$ cat src/rtl/cordic_pkg.sv
// Shared CORDIC constants and types: angle scaling, fold cases and default data width.
// Imported by the pre-rotation stage and the downstream vectoring stages.
package cordic_pkg;

    localparam int unsigned CORDIC_WIDTH = 32;

    // Angles are signed degrees scaled by 1e6.
    localparam int                 ANGLE_SCALE = 1_000_000;
    localparam logic signed [31:0] ANGLE_90    = 32'(90 * ANGLE_SCALE);

    typedef enum logic [1:0] {
        FOLD_NONE,
        FOLD_POS90,
        FOLD_NEG90
    } fold_e;

endpackage

$ cat src/rtl/cordic_skid_fifo.sv
// Two-entry FIFO between the fold logic and the pipeline feeder; owns count and pointers.
// push_ready depends only on registered state and stays low until the first edge after reset.
module cordic_skid_fifo #(
    parameter int unsigned DATA_W = 8
) (
    input  logic              clock,
    input  logic              reset,
    input  logic              push,
    input  logic [DATA_W-1:0] push_data,
    output logic              push_ready,
    input  logic              pop,
    output logic              pop_valid,
    output logic [DATA_W-1:0] pop_data
);

    logic [1:0]        count_q, count_d;
    logic              wr_ptr_q, rd_ptr_q;
    logic              init_q;
    logic [DATA_W-1:0] mem_q [2];
    logic              do_push, do_pop;

    assign pop_valid  = (count_q != 2'd0);
    assign push_ready = init_q && (count_q != 2'd2);
    assign do_push    = push && push_ready;
    assign do_pop     = pop && pop_valid;
    assign pop_data   = mem_q[rd_ptr_q];

    always_comb begin
        count_d = count_q;
        case ({do_push, do_pop})
            2'b10:   count_d = count_q + 2'd1;
            2'b01:   count_d = count_q - 2'd1;
            default: count_d = count_q;
        endcase
    end

    always_ff @(posedge clock or negedge reset) begin
        if (!reset) begin
            count_q  <= 2'd0;
            wr_ptr_q <= 1'b0;
            rd_ptr_q <= 1'b0;
            init_q   <= 1'b0;
            mem_q[0] <= '0;
            mem_q[1] <= '0;
        end else begin
            init_q  <= 1'b1;
            count_q <= count_d;
            if (do_push) begin
                mem_q[wr_ptr_q] <= push_data;
                wr_ptr_q        <= ~wr_ptr_q;
            end
            if (do_pop) begin
                rd_ptr_q <= ~rd_ptr_q;
            end
        end
    end

endmodule

$ cat src/rtl/cordic_vectoring_prerotate.sv
// Folds signed (x, y) samples into the right half-plane ahead of the CORDIC vectoring pipeline.
// Optional CORDIC_PRESCALE_EN halves the folded vector to leave headroom for the CORDIC gain.
module cordic_vectoring_prerotate
    import cordic_pkg::*;
#(
    parameter int unsigned WIDTH = CORDIC_WIDTH,
    parameter int unsigned TAG_W = 8
) (
    input  logic                    clock,
    input  logic                    reset,
    input  logic                    in_valid,
    output logic                    in_ready,
    input  logic signed [WIDTH-1:0] in_x,
    input  logic signed [WIDTH-1:0] in_y,
    output logic                    out_valid,
    input  logic                    out_ready,
    output logic signed [WIDTH-1:0] out_x,
    output logic signed [WIDTH-1:0] out_y,
    output logic signed [31:0]      out_base_angle,
    output logic                    out_zero,
    output logic [TAG_W-1:0]        out_tag
);

    localparam int unsigned PAYLOAD_W = 2 * WIDTH + 2 + 1 + TAG_W;
    localparam logic signed [WIDTH-1:0] MIN_VAL = {1'b1, {(WIDTH-1){1'b0}}};
    localparam logic signed [WIDTH-1:0] MAX_VAL = {1'b0, {(WIDTH-1){1'b1}}};

    function automatic logic signed [WIDTH-1:0] sat_neg(input logic signed [WIDTH-1:0] v);
        return (v == MIN_VAL) ? MAX_VAL : -v;
    endfunction

    fold_e                   fold_case;
    logic signed [WIDTH-1:0] fold_x, fold_y;
    logic signed [WIDTH-1:0] cond_x, cond_y;
    logic                    is_zero;
    logic [TAG_W-1:0]        tag_q;
    logic [PAYLOAD_W-1:0]    push_data, pop_data;

    logic signed [WIDTH-1:0] head_x, head_y;
    logic [1:0]              head_case;
    logic                    head_zero;
    logic [TAG_W-1:0]        head_tag;

    // (0, 0) has a clear sign bit, so it naturally takes the no-fold branch.
    always_comb begin
        fold_case = FOLD_NONE;
        fold_x    = in_x;
        fold_y    = in_y;
        if (in_x[WIDTH-1]) begin
            if (!in_y[WIDTH-1]) begin
                fold_case = FOLD_POS90;
                fold_x    = in_y;
                fold_y    = sat_neg(in_x);
            end else begin
                fold_case = FOLD_NEG90;
                fold_x    = sat_neg(in_y);
                fold_y    = in_x;
            end
        end
    end

`ifdef CORDIC_PRESCALE_EN
    assign cond_x = fold_x >>> 1;
    assign cond_y = fold_y >>> 1;
`else
    assign cond_x = fold_x;
    assign cond_y = fold_y;
`endif

    assign is_zero   = (in_x == '0) && (in_y == '0);
    assign push_data = {cond_x, cond_y, fold_case, is_zero, tag_q};

    always_ff @(posedge clock or negedge reset) begin
        if (!reset) begin
            tag_q <= '0;
        end else if (in_valid && in_ready) begin
            tag_q <= tag_q + TAG_W'(1);
        end
    end

    cordic_skid_fifo #(
        .DATA_W (PAYLOAD_W)
    ) u_fifo (
        .clock      (clock),
        .reset      (reset),
        .push       (in_valid),
        .push_data  (push_data),
        .push_ready (in_ready),
        .pop        (out_ready),
        .pop_valid  (out_valid),
        .pop_data   (pop_data)
    );

    assign {head_x, head_y, head_case, head_zero, head_tag} = pop_data;

    // Outputs read zero whenever the buffer is empty, including during and right after reset.
    always_comb begin
        out_x          = '0;
        out_y          = '0;
        out_base_angle = '0;
        out_zero       = 1'b0;
        out_tag        = '0;
        if (out_valid) begin
            out_x    = head_x;
            out_y    = head_y;
            out_zero = head_zero;
            out_tag  = head_tag;
            case (head_case)
                FOLD_POS90: out_base_angle = ANGLE_90;
                FOLD_NEG90: out_base_angle = -ANGLE_90;
                default:    out_base_angle = '0;
            endcase
        end
    end

endmodule
$ cat config.mk
export PLATFORM = ihp-sg13g2
export DESIGN_NAME = cordic_vectoring_prerotate
export DESIGN_NICKNAME = d
export VERILOG_FILES = /design/src/rtl/cordic_pkg.sv /design/src/rtl/cordic_skid_fifo.sv /design/src/rtl/cordic_vectoring_prerotate.sv
export SDC_FILE = /design/constraint.sdc
export NUM_CORES = 1
export LEC_CHECK = 0
export BUFFER_PORTS_ARGS = -buffer_cell sg13g2_buf_2
export CORE_MARGIN = 22
export CORE_UTILIZATION = 45
export DETAILED_ROUTE_END_ITERATION = 12
export HOLD_SLACK_MARGIN = 0.03
export PLACE_DENSITY = 0.75
export REMOVE_ABC_BUFFERS = 1
export SLEW_MARGIN = 20
export SYNTH_ARGS = -nofsm -noshare
export SYNTH_HDL_FRONTEND = slang
export SYNTH_SLANG_ARGS = --single-unit
$ cat constraint.sdc
create_clock -name clock -period 1.5 [get_ports clock]
set_input_delay 0.075 -clock clock [delete_from_list [all_inputs] [get_ports clock]]
set_output_delay 0.075 -clock clock [all_outputs]
set_load 0.1 [all_outputs]
==> results of run 1 <==
-- critical path, delay by kind of cell --
family,cells,cell delay (ns)
buf+inv,4,0.69
simple gates,3,0.65
compound gates,3,0.34
-- kinds of logic (layout without fill, tap and decap cells) --
family / Yosys count / in the layout / synth area share
buffers and inverters: 178 / 513 / 0.0737
DFF: 161 / 161 / 0.436
and+or+nand+nor: 517 / 517 / 0.246
muxes: 39 / 39 / 0.0391
AOI/OAI and AO/OA: 332 / 332 / 0.178
other: 2 / 9 / 0.000802
xor gates and xnor gates: 33 / 33 / 0.0265
-- per-stage QoR --
stage / std cells / utilization / setup WS, ns / power [mW]
2_1_floorplan: 1126 / - / -8.29 / 16.3
3_5_place_dp: 1523 / 0.547 / -0.0745 / 21.1
4_1_cts: 1590 / 0.599 / 0.000274 / 26.2
6_report: 1604 / 0.615 / 0.0131 / 26.8
3_3_place_gp: 1523 / 0.547 / -0.0476 / 20.9
5_1_grt: 1604 / 0.615 / -0.0392 / 27.9
-- where the power goes --
group	internal [mW]	switching, mW
registers	8.42	0.742
clock network	3.17	1.46
logic	4.66	8.38
-- sequential cells by signal, indices dropped and copies added (netlist names) --
register	flops
u_fifo.mem_q	148
u_fifo.rd_ptr_q	1
tag_q	8
u_fifo.init_q	1
u_fifo.wr_ptr_q	1
u_fifo.count_q	2
-- cell usage in the layout (no fill, tap or decap), drive strengths merged, types with 24 or more instances in the layout --
| cell type | count |
|---|---|
| buf | 448 |
| inv | 36 |
| dfrbpq | 161 |
| nand2b | 81 |
| nand2 | 202 |
| o21ai | 149 |
| nor4 | 26 |
| a22oi | 24 |
| dlygate4sd3 | 29 |
| a221oi | 25 |
| mux2 | 39 |
| nor2 | 76 |
| nand3 | 24 |
| a21oi | 124 |
-- layout make-up --
cell class                      count  share of cell area
Multi-Input combinational cell    921               0.371
Sequential cell                   161               0.326
Timing Repair Buffer              428               0.230
Clock inverter                      1            0.000225
Clock buffer                       49              0.0621
Inverter                           35             0.00787
Tie cell                            9             0.00270
-- layer usage --
layer   track usage  vias to the layer above
Metal1            -                     5097
Metal2        0.252                     4913
Metal3        0.168                      450
Metal4      0.00428                       11
Metal5            0                        -
-- worst paths after layout --
check	startpoint	endpoint	slack (ns)
max	in_x[10]	u_fifo.mem_q[112]	0.01
min	in_x[22]	u_fifo.mem_q[65]	0.07
max reg2reg	u_fifo.count_q[0]	u_fifo.mem_q[55]	0.15
min reg2reg	u_fifo.mem_q[8]	u_fifo.mem_q[8]	0.28
max in group asynchronous	reset	u_fifo.mem_q[107]	0.62
min in group asynchronous	reset	u_fifo.mem_q[36]	0.38
-- repair_timing --
action	CTS	global route
hold buffers	17	12
gates cloned	0	0
pin swaps	0	6
setup endpoints to repair	56	108
gates resized for setup	51	69
setup buffers	0	2
hold endpoints to repair	35	26
==> reports/metrics.yaml, run 1 <==
status: "finished, violations left"
violations: "max-fanout violations"
syn_avg_cell_area_um2: 14.3
wl_metal3_um: 22000
wl_per_cell_um: 30.0
maxCapViolCount: 0
cp.arrival_ns: 1.76
worstSetupPathType: "in -> reg"
synth.most_common_cell: "nand2_1"
finalCritPeriodShare: 0.991
die-area_mm2: 0.0598
max_freq_ghz: 0.673
dpl.hpwl_um: 37600
yosysUniqueCellTypes: 33
grt_max_degree: 17
finalSetupViolations: 0
drtIter0Drc: 829
drv_slew: 0
syn_area_mm2: 0.0181
worst_r2r_path_depth: 8
drt-total-wl_um: 48100
first_pass_iters: 5
period_needed_ns: 1.49
ys_seq_area_frac: 0.436
ys.warnings.count: 1
setup.worst_path.end_class: "flop"
io_pins: 175
min_path_cells: 4
synthCells: 1262
critPathMaxStageDelay_ns: 0.36
n_antenna_cell: 0
drt-metal2-wl_um: 23400
drcViolationCount: 0
num-fill-cells: 1987
synth_top_cells_by_count: "nand2_1, dfrbpq_1, o21ai_1"
vias: 10500
n_tap_cell: 0
numCtsBuffers: 49
rsz0062_at_grt: "true"
initial_core_util: 0.460
port_buffers: 166
grt_pass1_wl_um: 71000
clock_latency_ns: 0.39
startpoint_type: "input pin"
fin_area_mm2: 0.0242
antenna_found_initial: 0
placed_area_mm2: 0.0215
grt_usage: 0.104
metal4_length_um: 2640
leakage_nw: 1160
hold_class: "in -> reg"
maxSlewHeadroom: 0.873
worstMarginPinSlew_ns: 0.319
clock_path_buffers: 3
synthTopCellsByArea: "dfrbpq_1, nand2_1, o21ai_1, a21oi_1, buf_1"
drv_fanout: 1
crit_chain: "dlygate4sd3_1 > buf_2 > or4_1 > or4_1 > buf_1 > nor3_1 > a221oi_1 > a22oi_1 > buf_1 > a21oi_1"
clk_pin_slew_ns: 0.03
drive_gt1_frac: 0.191
clock-sinks: 161
worst_ep_required_time_ns: 1.77
fp.coreArea_mm2: 0.0393
regArea_mm2: 0.00789
die_h_um: 245
syn_to_final_growth_pct: 33.8
dominantRegCellSynth: "dfrbpq_1"
synth_top_area_cell: "dfrbpq_1"
multiInputGateArea_mm2: 0.00898
num_rows: 52
power_density_mw_per_mm2: 1110
cts_tree: "built"
yosysTopAreaCellShare: 0.436
grt_pass1_vias: 10100
nets: 1673
ant_nets: 0
fp.dieW_um: 245
routabilityCongestion: 0.517
slowest_stage: "dlygate4sd3_1"
routed.top_layer: "Metal5"
crit_fanout: 5
vias_per_cell: 6.53
skew_ns: 0.0230
ys_ff_latch: 161
cts-root-buf: "buf_8"
cts-htree-levels: 5
tns_ns: 0
vdd_drop_max_uv: 25400
timing.hold.ws_ns: 0.0705
hold_viol: 0
overflow: 0
Power figures use the tool's default switching activity.
==> run 2, diff against run 1 <==
--- a/config.mk
+++ b/config.mk
@@ -5,12 +5,13 @@
 export SDC_FILE = /design/constraint.sdc
 export NUM_CORES = 1
 export LEC_CHECK = 0
+export ABC_AREA = 1
 export BUFFER_PORTS_ARGS = -buffer_cell sg13g2_buf_2
 export CORE_MARGIN = 22
 export CORE_UTILIZATION = 45
 export DETAILED_ROUTE_END_ITERATION = 12
 export HOLD_SLACK_MARGIN = 0.03
-export PLACE_DENSITY = 0.75
+export PLACE_DENSITY = 0.76
 export REMOVE_ABC_BUFFERS = 1
 export SLEW_MARGIN = 20
 export SYNTH_ARGS = -nofsm -noshare
==> reports/metrics.yaml, run 2 <==
setup.worst_path.end_class: "flop"
ys_seq_area_frac: 0.465
maxSlewHeadroom: 0.885
nets: 1703
cts-root-buf: "buf_8"
wl_per_cell_um: 28.2
startpoint_type: "input pin"
dominantRegCellSynth: "dfrbpq_1"
synthTopCellsByArea: "dfrbpq_1, nand2_1, a21oi_1, o21ai_1, nor2_1"
largest_reg_flops: 148
maxCapViolCount: 0
finalSetupViolations: 126
grt_usage: 0.102
period_needed_ns: 1.77
placed_area_mm2: 0.0212
hold_class: "in -> reg"
critPathMaxStageDelay_ns: 0.19
worstMarginPinSlew_ns: 0.288
antenna_found_initial: 0
path_common_cell: "buf_1"
synth.most_common_cell: "nand2_1"
fp.coreArea_mm2: 0.0374
vdd_drop_max_uv: 20300
worst_ep_required_time_ns: 1.75
finalCritPeriodShare: 1.18
die-area_mm2: 0.0567
drtIter0Drc: 610
dpl.hpwl_um: 33700
final_util: 0.674
initial_core_util: 0.454
drt-total-wl_um: 46000
n_tap_cell: 0
tns_ns: -14.59
max_freq_ghz: 0.565
io_pins: 175
drt-metal2-wl_um: 24600
violations: "max-fanout violations, negative setup slack"
grt_pass1_vias: 9601
crit_chain: "buf_16 > nor2_2 > nand4_1 > nor3_2 > nand4_1 > buf_1 > buf_1 > buf_1 > buf_1 > buf_1 > buf_1 > buf_1 > buf_1 > buf_1 > buf_1 > buf_1 > o21ai_1 > xnor2_1 > nand2_1 > o21ai_1 > a21oi_1"
routabilityCongestion: 0.551
clock-sinks: 161
yosysTopAreaCellShare: 0.465
power_density_mw_per_mm2: 1270
drv_slew: 0
clock_latency_ns: 0.37
rsz0062_at_grt: "true"
hold_viol: 0
vias: 9894
drive_gt1_frac: 0.248
clock_path_buffers: 3
cp_top_family: "buffers and inverters"
fin_area_mm2: 0.0252
grt_max_degree: 17
final_common_cell: "buf_1"
cts-htree-levels: 5
syn_area_mm2: 0.0170
num_rows: 51
metal4_length_um: 2590
cp.arrival_ns: 2.02
synthCells: 1215
crit_fanout: 2
synth_top_area_cell: "dfrbpq_1"
status: "finished, violations left"
slowest_stage: "nand4_1"
drv_fanout: 1
cts_tree: "built"
vias_per_cell: 6.06
first_pass_iters: 5
syn_avg_cell_area_um2: 14.0
ys_ff_latch: 161
top_register: "u_fifo.mem_q"
fp.dieW_um: 238
synth_top_cells_by_count: "nand2_1, dfrbpq_1, inv_1"
die_h_um: 238
numCtsBuffers: 49
yosysUniqueCellTypes: 32
syn_to_final_growth_pct: 48.7
ys.warnings.count: 1
wl_metal3_um: 18700
leakage_nw: 1030
grt_pass1_wl_um: 67500
drcViolationCount: 0
top_regs: "u_fifo.mem_q x148, tag_q x8, u_fifo.count_q x2"
ant_nets: 0
regArea_mm2: 0.00789
skew_ns: 0.00508
multiInputGateArea_mm2: 0.00779
path_buf_inv: 12
clk_pin_slew_ns: 0.03
port_buffers: 166
setup_ws_ns: -0.270
worstSetupPathType: "in -> reg"
n_antenna_cell: 0
mostFrequentLayoutCells: "buf_1, dfrbpq_1, nand2_1"
num-fill-cells: 1704
overflow: 0
run 2: worst paths after layout:
check	startpoint	endpoint	cells after the start	slack, ns
hold / removal	in_x[18]	u_fifo.mem_q[61]	3	0.05
hold reg to reg	u_fifo.mem_q[41]	u_fifo.mem_q[41]	2	0.29
max in group asynchronous	reset	u_fifo.mem_q[22]	3	0.96
setup reg to reg	u_fifo.count_q[0]	u_fifo.mem_q[39]	9	0
setup / recovery	in_x[1]	u_fifo.mem_q[22]	21	-0.27
min in group asynchronous	reset	u_fifo.mem_q[113]	2	0.18
run 2: what timing repair did:
item	in CTS	in global routing
gates resized for setup	151	111
hold endpoints to repair	44	0
pin swaps	24	38
setup buffers	44	27
cloned	0	0
endpoints found under the setup margin	213	219
hold buffers	26	0
run 2: tightest hold or removal path: stages:
cell and delay, ns:
buf_2 0.08, a22oi_1 0.11, a21oi_1 0.08
run 2: where the power goes:
group	switching, mW	internal [mW]
combinational	11.1	7.20
sequential	0.678	8.49
clock	1.47	3.16
total	13.2	18.9
run 2: routing by layer:
metal / vias to the layer above / track usage / share of wire
Metal1: 4926 / - / -
Metal2: 4547 / 0.265 / 0.54
Metal3: 415 / 0.151 / 0.41
Metal4: 6 / 0.00390 / 0.056
Metal5: - / 0.000724 / 0.0021
run 2: kinds of logic after synthesis:
logic type / Yosys count / synth area share
other cells: 2 / 0.000856
compound gates: 313 / 0.178
mux: 20 / 0.0214
simple gates: 411 / 0.192
flops: 161 / 0.465
xor+xnor: 54 / 0.0462
buf+inv: 254 / 0.0962
run 2: metrics by stage:
stage          power (mW)  hold WS, ns  setup WS [ns]  instances
2_1_floorplan        17.6        0.172         -10.63       1113
3_3_place_gp         24.9        0.281         -0.478       1509
3_5_place_dp         25.1        0.284         -0.555       1509
4_1_cts              30.8       0.0336         -0.175       1618
5_1_grt              33.2       0.0409         -0.442       1634
6_report             32.1       0.0496         -0.270       1634
run 2: cell type report:
cell class | count | area share
sequential | 161 | 0.313
timing repair buffer | 471 | 0.284
inverter | 145 | 0.0317
clock buffer | 49 | 0.0597
multi-input combinational | 798 | 0.309
clock inverter | 1 | 0.000216
tie | 9 | 0.00259
==> run 3, diff against run 2 <==
--- a/config.mk
+++ b/config.mk
@@ -11,7 +11,7 @@
 export CORE_UTILIZATION = 45
 export DETAILED_ROUTE_END_ITERATION = 12
 export HOLD_SLACK_MARGIN = 0.03
-export PLACE_DENSITY = 0.76
+export PLACE_DENSITY = 0.75
 export REMOVE_ABC_BUFFERS = 1
 export SLEW_MARGIN = 20
 export SYNTH_ARGS = -nofsm -noshare
==> reports/metrics.yaml, run 3 (same netlist as run 2, synthesis figures left out) <==
status: "finished, violations left"
violations: "max-fanout violations, negative setup slack"
finalSetupViolations: 126
largest_reg_flops: 148
worstSetupPathType: "in -> reg"
routabilityCongestion: 0.546
cp_top_family: "simple AND/OR/NAND/NOR gates"
num_rows: 51
cp.arrival_ns: 2.06
reg2reg_to: "u_fifo.mem_q[106]"
initial_core_util: 0.454
cts-root-buf: "buf_8"
regToRegSetupSlack_ns: 0.09
drtIter0Drc: 730
leakage_nw: 1040
path_common_cell: "nand4_1"
vias_per_cell: 6.09
hold_viol: 0
drive_gt1_frac: 0.254
hold_class: "in -> reg"
drcViolationCount: 0
timing.hold.ws_ns: 0.0461
p_int_mw: 18.7
cts_tree: "built"
clkPwrFrac: 0.146
final_common_cell: "buf_1"
maxCapViolCount: 0
top_regs: "u_fifo.mem_q x148, tag_q x8, u_fifo.count_q x2"
critPathMaxStageDelay_ns: 0.18
sequentialPowerShare: 0.288
numCtsBuffers: 49
die_h_um: 238
overflow: 0
min_delay_worst_endpoint: "u_fifo.mem_q[61]"
worst_ep_required_time_ns: 1.74
fin_area_mm2: 0.0250
vias: 9901
port_buffers: 166
max_freq_ghz: 0.548
skew_ns: 0.00756
r2r-start: "u_fifo.count_q[0]"
crit_fanout: 6
worst_hold_startpoint: "in_x[18]"
cts-htree-levels: 5
dpl.hpwl_um: 33900
min_path_cells: 3
grt_pass1_wl_um: 68200
switching_power_mw: 13.2
power_switching_share: 0.413
crit_chain: "buf_16 > nor2_2 > nand4_1 > buf_4 > nor3_2 > buf_1 > nand4_1 > nor3_2 > nand4_1 > buf_2 > nor3_2 > nand4_1 > nor2b_2 > nor2_2 > buf_8 > buf_16 > nand2_2 > o21ai_1 > a21oi_1"
antenna_found_initial: 0
io_pins: 175
clk_pin_slew_ns: 0.03
clock_latency_ns: 0.37
setup_ws_ns: -0.325
nets: 1695
syn_to_final_growth_pct: 47.6
n_tap_cell: 0
finalCritPeriodShare: 1.22
mostFrequentLayoutCells: "buf_1, dfrbpq_1, nand2_1"
grt_max_degree: 17
fp.dieW_um: 238
tns_ns: -23.47
drt-total-wl_um: 45800
worstMarginPinSlew_ns: 0.307
ant_nets: 0
wl_per_cell_um: 28.2
first_pass_iters: 5
die-area_mm2: 0.0567
n_antenna_cell: 0
grt_usage: 0.103
period_needed_ns: 1.82
pwr-share-comb: 0.567
placed_area_mm2: 0.0216
setup.worst_path.end_class: "flop"
rsz0062_at_grt: "true"
fp.coreArea_mm2: 0.0374
startpoint_type: "input pin"
power_density_mw_per_mm2: 1270
place_ws_ns: -0.652
vdd_drop_max_uv: 32500
path_buf_inv: 6
clock-sinks: 161
clock_path_buffers: 3
power_mw: 31.9
top_register: "u_fifo.mem_q"
maxSlewHeadroom: 0.877
drv_fanout: 1
grt_pass1_vias: 9523
worst_r2r_path_depth: 9
slowest_stage: "nand4_1"
drv_slew: 0
[run 3: cell count changes in the layout (fill, tap and decap cells not counted), sizes merged]
| cell | change |
|---|---|
| dlygate4sd3 | -1 |
| buf | -7 |
[run 3: tightest hold or removal path, stage by stage]
cell and delay [ns]:
buf_2 0.08, a22oi_1 0.12, a21oi_1 0.08
[run 3: cell type report]
class	count	area (um2)
Clock buffer	49	1500
Fill cell	1712	12400
Timing Repair Buffer	463	6990
Multi-Input combinational cell	798	7770
Sequential cell	161	7890
Tie cell	9	65.3
Inverter	145	802
Clock inverter	1	5.44
[run 3: worst max-delay path by stage]
stage / start / endpoint / slack, ns / depth (start not counted)
global placement: in_x[1] / u_fifo.mem_q[35] / -0.59 / 17
finish: in_x[1] / u_fifo.mem_q[93] / -0.32 / 19
floorplan: u_fifo.rd_ptr_q / out_base_angle[7] / -10.63 / 4
detailed placement: in_x[1] / u_fifo.mem_q[103] / -0.65 / 17
CTS: in_x[1] / u_fifo.mem_q[95] / -0.17 / 18
global route: in_x[1] / u_fifo.mem_q[93] / -0.47 / 19
[run 3: repair_timing]
item	CTS	global route
pin swaps	27	36
resized for setup	117	104
setup buffers	42	9
endpoints found under the hold margin	44	0
hold buffers	25	0
setup endpoints to repair	217	206
[run 3: metal layers]
layer	vias up	global-route usage	routed length, um
Metal2	4578	0.270	24700
Metal1	4907	-	-
Metal4	4	0.00153	2490
Metal5	-	0	27
Metal3	412	0.153	18600
[run 3: metrics by stage]
| step | cells | util |
|---|---|---|
| final | 1626 | 0.669 |
| after global routing | 1626 | 0.669 |
| after CTS | 1625 | 0.654 |
| after detailed placement | 1510 | 0.578 |
| after global placement | 1510 | 0.578 |
| after floorplan | 1113 | - |
[run 3: power by group through the flow]
stage          registers, mW  logic (mW)  clock network [mW]
5_1_grt                 9.29        18.8                4.86
3_5_place_dp            9.16        16.6                   0
4_1_cts                 9.14        17.2                4.64
6_report                9.17        18.1                4.65
2_1_floorplan           9.15        8.41                   0
3_3_place_gp            9.10        16.4                   0
